$ cat src/rtl/data_mem_arbiter.sv
// Purpose : round-robin arbiter sharing one single-port data memory between two Avalon-MM masters,
//           with bounded lock for atomic RMW, out-of-range protection and a sticky error flag.
// Latency : grant is combinational from registered state; read data returns exactly 1 cycle after acceptance.
// Backpressure: a master that is not granted (or idle) sees waitrequest=1; a lock owner holds the memory
//           for at most LOCK_MAX consecutive grants before the round-robin pointer decides.
// Ports   : clk/reset_n; per master mN_address/read/write/byteenable/writedata/lock in,
//           mN_waitrequest/readdata/readdatavalid out; mem_* drive the memory slave port,
//           mem_readdata returns from it; err_oor is the sticky out-of-range flag.
module data_mem_arbiter #(
  parameter int ADDR_W   = 9,
  parameter int DATA_W   = 32,
  parameter int DEPTH    = 342,
  parameter int LOCK_MAX = 8
) (
  input  logic                clk,
  input  logic                reset_n,
  input  logic [ADDR_W-1:0]   m0_address,
  input  logic                m0_read,
  input  logic                m0_write,
  input  logic [DATA_W/8-1:0] m0_byteenable,
  input  logic [DATA_W-1:0]   m0_writedata,
  input  logic                m0_lock,
  output logic                m0_waitrequest,
  output logic [DATA_W-1:0]   m0_readdata,
  output logic                m0_readdatavalid,
  input  logic [ADDR_W-1:0]   m1_address,
  input  logic                m1_read,
  input  logic                m1_write,
  input  logic [DATA_W/8-1:0] m1_byteenable,
  input  logic [DATA_W-1:0]   m1_writedata,
  input  logic                m1_lock,
  output logic                m1_waitrequest,
  output logic [DATA_W-1:0]   m1_readdata,
  output logic                m1_readdatavalid,
  output logic [ADDR_W-1:0]   mem_address,
  output logic [DATA_W/8-1:0] mem_byteenable,
  output logic [DATA_W-1:0]   mem_writedata,
  output logic                mem_chipselect,
  output logic                mem_write,
  output logic                mem_clken,
  input  logic [DATA_W-1:0]   mem_readdata,
  output logic                err_oor
);

  localparam int CNT_W = $clog2(LOCK_MAX + 1);
  localparam logic [CNT_W-1:0] LOCK_MAX_C = CNT_W'(LOCK_MAX);
  // One extra bit so DEPTH == 2**ADDR_W does not truncate to zero.
  localparam logic [ADDR_W:0]  DEPTH_C    = (ADDR_W + 1)'(DEPTH);

  logic             prio_q, prio_d;
  logic             lock_vld_q, lock_vld_d;
  logic             lock_owner_q, lock_owner_d;
  logic [CNT_W-1:0] lock_cnt_q, lock_cnt_d;
  logic             rd_vld_q, rd_vld_d;
  logic             rd_owner_q, rd_owner_d;
  logic             rd_oor_q, rd_oor_d;
  logic             err_q, err_d;

  logic m0_req, m1_req, owner_req, lock_hit, gnt_vld, gnt_sel, sel_m1;
  logic [ADDR_W-1:0] g_addr;
  logic g_read, g_write, g_lock, g_oor;

  assign m0_req    = m0_read | m0_write;
  assign m1_req    = m1_read | m1_write;
  assign owner_req = lock_owner_q ? m1_req : m0_req;
  assign lock_hit  = lock_vld_q & owner_req & (lock_cnt_q < LOCK_MAX_C);
  // Holding reset_n in the grant keeps both waitrequests high throughout reset.
  assign gnt_vld   = reset_n & (m0_req | m1_req);
  assign gnt_sel   = lock_hit ? lock_owner_q : ((m0_req & m1_req) ? prio_q : m1_req);
  // With no grant the memory bus shows master-0 values.
  assign sel_m1    = gnt_vld & gnt_sel;

  assign g_addr  = sel_m1 ? m1_address : m0_address;
  assign g_read  = sel_m1 ? m1_read    : m0_read;
  assign g_write = sel_m1 ? m1_write   : m0_write;
  assign g_lock  = sel_m1 ? m1_lock    : m0_lock;
  assign g_oor   = {1'b0, g_addr} >= DEPTH_C;

  assign mem_address    = g_addr;
  assign mem_byteenable = sel_m1 ? m1_byteenable : m0_byteenable;
  assign mem_writedata  = sel_m1 ? m1_writedata  : m0_writedata;
  // An out-of-range write is swallowed entirely; an out-of-range read still strobes
  // the memory but its data is replaced by zero on return.
  assign mem_chipselect = gnt_vld & ~(g_write & g_oor);
  assign mem_write      = gnt_vld & g_write & ~g_oor;
  assign mem_clken      = 1'b1;

  assign m0_waitrequest = ~(gnt_vld & ~gnt_sel);
  assign m1_waitrequest = ~(gnt_vld &  gnt_sel);

  assign m0_readdatavalid = rd_vld_q & ~rd_owner_q;
  assign m1_readdatavalid = rd_vld_q &  rd_owner_q;
  assign m0_readdata      = rd_oor_q ? '0 : mem_readdata;
  assign m1_readdata      = rd_oor_q ? '0 : mem_readdata;
  assign err_oor          = err_q;

  always_comb begin
    prio_d       = prio_q;
    lock_vld_d   = lock_vld_q;
    lock_owner_d = lock_owner_q;
    lock_cnt_d   = lock_cnt_q;
    rd_vld_d     = 1'b0;
    rd_owner_d   = rd_owner_q;
    rd_oor_d     = rd_oor_q;
    err_d        = err_q;

    // Owner dropping its request gives the lock up; an acceptance below overrides this.
    if (lock_vld_q && !owner_req) begin
      lock_vld_d = 1'b0;
      lock_cnt_d = '0;
    end

    if (gnt_vld) begin
      prio_d = ~gnt_sel;
      if (g_lock) begin
        lock_vld_d   = 1'b1;
        lock_owner_d = gnt_sel;
        if (lock_vld_q && (lock_owner_q == gnt_sel)) begin
          // Saturate: any count >= LOCK_MAX behaves identically in arbitration.
          lock_cnt_d = (lock_cnt_q == LOCK_MAX_C) ? lock_cnt_q : lock_cnt_q + CNT_W'(1);
        end else begin
          lock_cnt_d = CNT_W'(1);
        end
      end else begin
        lock_vld_d = 1'b0;
        lock_cnt_d = '0;
      end
      if (g_read) begin
        rd_vld_d   = 1'b1;
        rd_owner_d = gnt_sel;
        rd_oor_d   = g_oor;
      end
      if (g_oor) err_d = 1'b1;
    end
  end

  always_ff @(posedge clk or negedge reset_n) begin
    if (!reset_n) begin
      prio_q       <= 1'b0;
      lock_vld_q   <= 1'b0;
      lock_owner_q <= 1'b0;
      lock_cnt_q   <= '0;
      rd_vld_q     <= 1'b0;
      rd_owner_q   <= 1'b0;
      rd_oor_q     <= 1'b0;
      err_q        <= 1'b0;
    end else begin
      prio_q       <= prio_d;
      lock_vld_q   <= lock_vld_d;
      lock_owner_q <= lock_owner_d;
      lock_cnt_q   <= lock_cnt_d;
      rd_vld_q     <= rd_vld_d;
      rd_owner_q   <= rd_owner_d;
      rd_oor_q     <= rd_oor_d;
      err_q        <= err_d;
    end
  end

endmodule
$ cat config.mk
export PLATFORM = ihp-sg13g2
export DESIGN_NAME = data_mem_arbiter
export DESIGN_NICKNAME = d
export VERILOG_FILES = /design/src/rtl/data_mem_arbiter.sv
export SDC_FILE = /design/constraint.sdc
export NUM_CORES = 1
export LEC_CHECK = 0
export BUFFER_PORTS_ARGS = -buffer_cell sg13g2_buf_2
export CELL_PAD_IN_SITES_DETAIL_PLACEMENT = 0
export CELL_PAD_IN_SITES_GLOBAL_PLACEMENT = 1
export CORE_ASPECT_RATIO = 0.9
export CORE_UTILIZATION = 23
export DETAILED_ROUTE_END_ITERATION = 16
export GPL_TIMING_DRIVEN = 1
export PLACE_DENSITY = 0.95
export RECOVER_POWER = 100
export SLEW_MARGIN = 20
export SYNTH_ARGS = -nofsm -noshare
export SYNTH_HDL_FRONTEND = slang
export SYNTH_SLANG_ARGS = --single-unit
$ cat constraint.sdc
create_clock -name clk -period 2.62 [get_ports clk]
set_input_delay 0.393 -clock clk [delete_from_list [all_inputs] [get_ports clk]]
set_output_delay 0.393 -clock clk [all_outputs]
set_load 0.01 [all_outputs]
==> qor.csv, run 1 <==
stage,metric,value,unit
timing,Least-Margin Pin Slew,0.239,ns
timing,"Setup violations, final",0,
floorplanning,Die Y-Extent,141,um
critical_path,critical path cell sequence,nand2b_1 > mux2_1 > o21ai_1 > nor2_1 > buf_1 > buf_1 > mux2_1 > buf_1,
critical_path,r2r endpoint,prio_q,
final_layout,Inserted Diodes,0,
floorplanning,CORE AREA,0.0120,sq mm
run_status,status,"complete, no violations",
critical_path,WP depth,8,
place,dpl cells,436,
grt,first-pass GRT wire length,18.0,mm
place,port buffer count,245,
routing,antenna-violating nets left,0,
floorplanning,row cnt,27,
critical_path,crit start category,register,
floorplanning,num ports,247,
timing,final worst slack,0.379,ns
synth,post-synthesis sequential area ratio,18.8,%
final_layout,Final Instance Count excl. Fillers,440,
final_layout,share of cells above drive strength 1,29.8,%
synth,#FFs+latches synth,11,
critical_path,"Largest stage delay, worst path",0.26,ns
grt,largest net degree at the start of global routing,9,
clock_tree,cts hold-fix bufs,0,
routing,vias,2178,
timing,Final Hold Fails,0,
place,gpl congestion,0.654,
synth,count of cell types in the netlist,24,
routing,Residual DRC,0,
timing,final setup TNS,0,ns
clock_tree,clk buf depth,2,
clock_tree,latest clock arrival within the worst-skew pair,0.17,ns
synth,Syn Inst Count,219,
clock_tree,clock-pin slew on the worst setup and hold paths,0.04,ns
grt,GRT Total Usage,7.57,%
synth,Synth top area share,30.4,%
critical_path,Crit Path Max Fanout,8,
clock_tree,post-CTS resize count,0,
critical_path,Register-to-Register Path Depth,7,
critical_path,CP arrival,1.85,ns
floorplanning,initial core utilization,24.0,%
timing,Final Slew Violations,0,
clock_tree,H-tree levels,1,
routing,Wirelength per Cell,29.2,um
critical_path,FF-to-FF Start,lock_cnt_q[3],
pwr,LEAKAGE,0.472,uW
pwr,clock share of power,9.2,%
pwr,worst vdd ir,3540,uV
final_layout,Layout area overhead,61.4,%
synth,main area contributors after synthesis,"mux2_1, dfrbpq_1, nor2b_1",
floorplanning,Horiz. Die Dim,153,um
clock_tree,clock net sink count,11,
timing,crit share post-route,85.5,%
critical_path,Worst EP required,2.23,ns
synth,yosys warns,1,
synth,"area leader, netlist",mux2_1,
place,Final HPWL DP,11.8,mm
timing,fin crit period,2.24,ns
floorplanning,Die Area,0.0215,sq mm
critical_path,WP buf/inv,3,
timing,RSZ-0062 raised after global routing,false,
critical_path,reg2reg setup slack,1.07,ns
critical_path,Worst Setup SP,lock_cnt_q[3],
pwr,sequential share of power,30.9,%
timing,max-fanout violation count,0,
routing,DR pass1 iterations,4,
clock_tree,CTS tree,done,
timing,Slew HR,90.5,%
grt,initial antenna violation count,0,
synth,"Cell Area, Synth",0.00287,sq mm
routing,vias per cell,4.95,
critical_path,Crit Path Category,register to output port,
floorplanning,Tap Count,0,
final_layout,layout net count,571,
synth,syn_area_per_cell,13.1,sq um
pwr,pwr dens,192,mW/mm^2
critical_path,Worst path top cell family by delay,buffers and inverters,
clock_tree,Root Driver,buf_4,
final_layout,fill count,858,
clock_tree,CTS buffer count,3,
grt,GRT overflow,0,
critical_path,CP most frequent cell,buf_1,
timing,fmax,446,MHz
routing,DRT Wirelength,12.9,mm
grt,vias in the first global route,2327,
place,pre-CTS WS,0.573,ns
min_path,min-delay worst type,register to register,
timing,clk_skew,0.000515,ns
routing,Initial DRC Count,84,
pwr,Pint,551,uW
critical_path,Worst setup endpoint,mem_writedata[9],
clock_tree,setup bufs post-CTS,0,
critical_path,slowest cell on the critical path,buf_1,
synth,synthesized net count,349,
flow_run,max-cap violations,0,
pwr,switching share of power,37.9,%
pwr,logic gate share of total power,60.0,%
critical_path,crit end category,output port,
pwr,P_sw,337,uW
synthesized netlist by cell type (all sizes together):
| cell | n |
|---|---|
| inv | 8 |
| a21o | 8 |
| buf | 42 |
| a21oi | 18 |
| nand2 | 7 |
| nand2b | 6 |
| nor3 | 2 |
| or3 | 1 |
| nand3 | 2 |
| and2 | 3 |
| or2 | 2 |
| tiehi | 1 |
| nor2b | 33 |
| nor2 | 9 |
| a221oi | 1 |
| dfrbpq | 11 |
| mux2 | 49 |
| o21ai | 15 |
| nor4 | 1 |
logic make-up after synthesis:
kind of cell	after synthesis	synth area share [%]
AOI/OAI and AO/OA	42	14.5
buffers and inverters	50	14.7
DFF	11	18.8
muxes	49	31.1
other	1	0.253
and+or+nand+nor	66	20.7
worst min path at each step:
stage	startpoint	end	slack (ns)	depth (start not counted)
global placement	err_oor	err_oor	0.28	1
finish	err_oor	err_oor	0.29	1
global route	err_oor	err_oor	0.31	1
CTS	err_oor	err_oor	0.30	1
floorplan	rd_owner_q	rd_owner_q	0.29	2
detailed placement	err_oor	err_oor	0.29	1
per-stage QoR:
step	cell area [sq um]	power [uW]	hold slack, ns	utilization [%]
after CTS	4860	951	0.300	40.7
after global routing	4630	947	0.312	38.7
after detailed placement	4820	869	0.289	40.3
after floorplan	2870	606	0.289	-
after global placement	4820	860	0.277	40.3
final	4630	888	0.290	38.7
final cells by class:
| type | instances | area (sq um) | share of cell area (%) |
|---|---|---|---|
| clock inverters | 1 | 5.44 | 0.118 |
| repair buffers | 259 | 2110 | 45.6 |
| inverters | 8 | 43.5 | 0.940 |
| tie cells | 1 | 7.26 | 0.157 |
| flip-flops and latches | 11 | 539 | 11.6 |
| multi-input cells | 157 | 1880 | 40.6 |
| clock buffers | 3 | 43.5 | 0.940 |
power groups by stage:
stage	sequential, uW	clock, uW	combinational, uW
final	274	81.4	533
after global routing	278	91.7	578
after CTS	275	82.4	594
after detailed placement	278	0	591
after global placement	276	0	584
after floorplan	269	0	336
flip-flops by register name (all words and copies together) (netlist names):
name,flops
rd_owner_q,1
err_oor,1
rd_vld_q,1
rd_oor_q,1
prio_q,1
lock_vld_q,1
lock_owner_q,1
lock_cnt_q,4
cells in the final DEF, fill, tap and decap left out, types with 2 or more instances in the layout:
cell type and n:
nand2_1 7, mux2_1 49, nor2_1 9, or2_1 2, nand2b_1 6, buf_4 3
buf_1 131, inv_1 9, buf_2 128, dfrbpq_1 11, nor3_1 2, a21oi_1 18
and2_1 3, a21o_1 8, o21ai_1 15, nor2b_1 33, nand3_1 2
per-layer routing:
layer | wire, um | global-route usage [%] | vias to the layer above
Metal5 | 0 | 0 | -
Metal4 | 139 | 0 | 0
Metal3 | 5950 | 12.1 | 21
Metal2 | 6770 | 19.1 | 997
Metal1 | - | - | 1160
(Power assumes the default switching activity.)
==> run 2: changes to the inputs <==
--- a/config.mk
+++ b/config.mk
@@ -5,7 +5,7 @@
 export SDC_FILE = /design/constraint.sdc
 export NUM_CORES = 1
 export LEC_CHECK = 0
-export BUFFER_PORTS_ARGS = -buffer_cell sg13g2_buf_2
+export BUFFER_PORTS_ARGS = -buffer_cell sg13g2_buf_4
 export CELL_PAD_IN_SITES_DETAIL_PLACEMENT = 0
 export CELL_PAD_IN_SITES_GLOBAL_PLACEMENT = 1
 export CORE_ASPECT_RATIO = 0.9
==> qor.csv, run 2 (synthesis gave the netlist of run 1 again) <==
stage,metric,value,unit,change
run_status,status,"complete, no violations",,
clock_tree,post-CTS resize count,0,,unchanged
final_layout,largest register by flop count,lock_cnt_q,,
clock_tree,CTS tree,done,,
timing,Hold WS,0.294,ns,+0.00321 ns
clock_tree,clock-pin slew on the worst setup and hold paths,0.04,ns,about the same
floorplanning,Tap Count,0,,unchanged
routing,Initial DRC Count,171,,+100%
pwr,Pint,681,uW,+24%
critical_path,Crit Path Max Fanout,8,,unchanged
critical_path,Crit Path Category,register to output port,,
final_layout,max FFs per register,4,,unchanged
pwr,logic gate share of total power,65.3,%,+5.3 points
routing,vias,2218,,+1.8%
critical_path,CP arrival,1.89,ns,+0.04 ns
final_layout,"commonest cells after routing, fill and taps aside","buf_4, dlygate4sd2_1, buf_1, mux2_1, nor2b_1",,
grt,GRT overflow,0,,unchanged
clock_tree,cts hold-fix bufs,0,,unchanged
pwr,LEAKAGE,0.426,uW,-9.7%
flow_run,max-cap violations,0,,unchanged
timing,final setup TNS,0,ns,unchanged
timing,Final Hold Fails,0,,unchanged
timing,Slew HR,90.5,%,about the same
critical_path,crit end category,output port,,
clock_tree,clock net sink count,11,,unchanged
final_layout,share of cells above drive strength 1,32.6,%,+2.8 points
floorplanning,Horiz. Die Dim,153,um,unchanged
routing,Wirelength per Cell,31.9,um,+9.1%
routing,DRT Wirelength,14.0,mm,+8.9%
routing,Metal3 wire len,6.37,mm,+7.1%
routing,Metal2 WL,7.48,mm,+11%
routing,Residual DRC,0,,unchanged
clock_tree,setup bufs post-CTS,0,,unchanged
final_layout,"most common cell after layout, fill and taps aside",buf_4,,
clock_tree,latest clock arrival within the worst-skew pair,0.17,ns,about the same
place,port buffer count,245,,unchanged
floorplanning,Die Area,0.0215,sq mm,unchanged
place,Final HPWL DP,13.1,mm,+11%
pwr,sequential share of power,27.1,%,-3.8 points
grt,vias in the first global route,2324,,-0.13%
routing,Metal4 routed WL,140,um,+0.72%
floorplanning,row cnt,27,,unchanged
timing,fmax,437,MHz,-2.0%
place,pre-CTS WS,0.581,ns,+0.00835 ns
critical_path,crit start category,register,,
timing,final worst slack,0.333,ns,-0.0457 ns
timing,max-fanout violation count,0,,unchanged
timing,Least-Margin Pin Slew,0.237,ns,-0.00117 ns
clock_tree,H-tree levels,1,,unchanged
pwr,switching share of power,33.3,%,-4.6 points
final_layout,Inserted Diodes,0,,unchanged
routing,antenna-violating nets left,0,,unchanged
floorplanning,num ports,247,,unchanged
final_layout,layout net count,570,,-0.18%
grt,GRT Total Usage,8.53,%,+0.96 points
timing,Final Slew Violations,0,,unchanged
routing,vias per cell,5.05,,+2.1%
pwr,worst vdd ir,6900,uV,+95%
pwr,clock share of power,7.6,%,-1.6 points
floorplanning,initial core utilization,24.0,%,unchanged
floorplanning,Die Y-Extent,141,um,unchanged
timing,RSZ-0062 raised after global routing,false,,
final_layout,Layout area overhead,106,%,
routing,DR pass1 iterations,4,,unchanged
clock_tree,CTS buffer count,3,,unchanged
grt,first-pass GRT wire length,19.8,mm,+10%
timing,clk_skew,0.00131,ns,+0.000799 ns
critical_path,Worst EP required,2.23,ns,about the same
pwr,P_sw,340,uW,+0.98%
grt,initial antenna violation count,0,,unchanged
timing,"Setup violations, final",0,,unchanged
place,gpl congestion,0.652,,-0.32%
floorplanning,CORE AREA,0.0120,sq mm,unchanged
min_path,min-delay worst type,register to register,,
clock_tree,clk buf depth,2,,unchanged
pwr,pwr dens,173,mW/mm^2,-9.7%
grt,largest net degree at the start of global routing,9,,unchanged
clock_tree,Root Driver,buf_4,,
timing,fin crit period,2.29,ns,+0.0457 ns
timing,crit share post-route,87.3,%,+1.7 points
## run 2: final cells by class
type / count / area (sq um)
Clock inverter: 1 / 5.44
Tie cell: 1 / 7.26
Inverter: 8 / 43.5
Sequential cell: 11 / 539
Clock buffer: 3 / 43.5
Timing Repair Buffer: 258 / 3370
Multi-Input combinational cell: 157 / 1890
Fill cell: 713 / 6060
## run 2: worst max-delay path: stages, from the launching register on
cell      delay, ns
dfrbpq_1       0.24
nand2b_1       0.15
mux2_1         0.24
o21ai_1        0.16
nor2_1         0.16
buf_1          0.20
buf_1          0.25
mux2_1         0.24
buf_4          0.09
## run 2: final timing paths
check	slack (ns)	from	end	cells after the start
max	0.33	lock_cnt_q[3]	mem_writedata[10]	8
min	0.29	err_oor	err_oor	1
max reg2reg	1.17	lock_cnt_q[3]	rd_oor_q	6
min reg2reg	0.29	err_oor	err_oor	1
max in group asynchronous	1.89	reset_n	rd_oor_q	2
min in group asynchronous	0.50	reset_n	lock_cnt_q[2]	1
## run 2: metal layers
| layer | GRT usage (%) | vias up | share of wire, % |
|---|---|---|---|
| Metal4 | 0 | 0 | 1.0 |
| Metal2 | 22.1 | 1031 | 53 |
| Metal1 | - | 1159 | - |
| Metal3 | 13.2 | 28 | 46 |
| Metal5 | 0 | - | 0 |
## run 2: stage by stage
stage / total power [uW] / cell area, sq um / util (%) / cells
floorplan: 606 / 2870 / - / 219
global placement: 1030 / 6140 / 51.4 / 435
detailed placement: 1040 / 6140 / 51.4 / 435
CTS: 1120 / 6190 / 51.8 / 439
global route: 1080 / 5900 / 49.3 / 439
finish: 1020 / 5900 / 49.3 / 439
## run 2: power by group through the flow
stage | clock (uW) | sequential, uW | combinational [uW]
2_1_floorplan | 0 | 269 | 336
5_1_grt | 83.7 | 281 | 714
3_3_place_gp | 0 | 278 | 751
6_report | 77.8 | 276 | 667
4_1_cts | 79.8 | 277 | 765
3_5_place_dp | 0 | 279 | 761
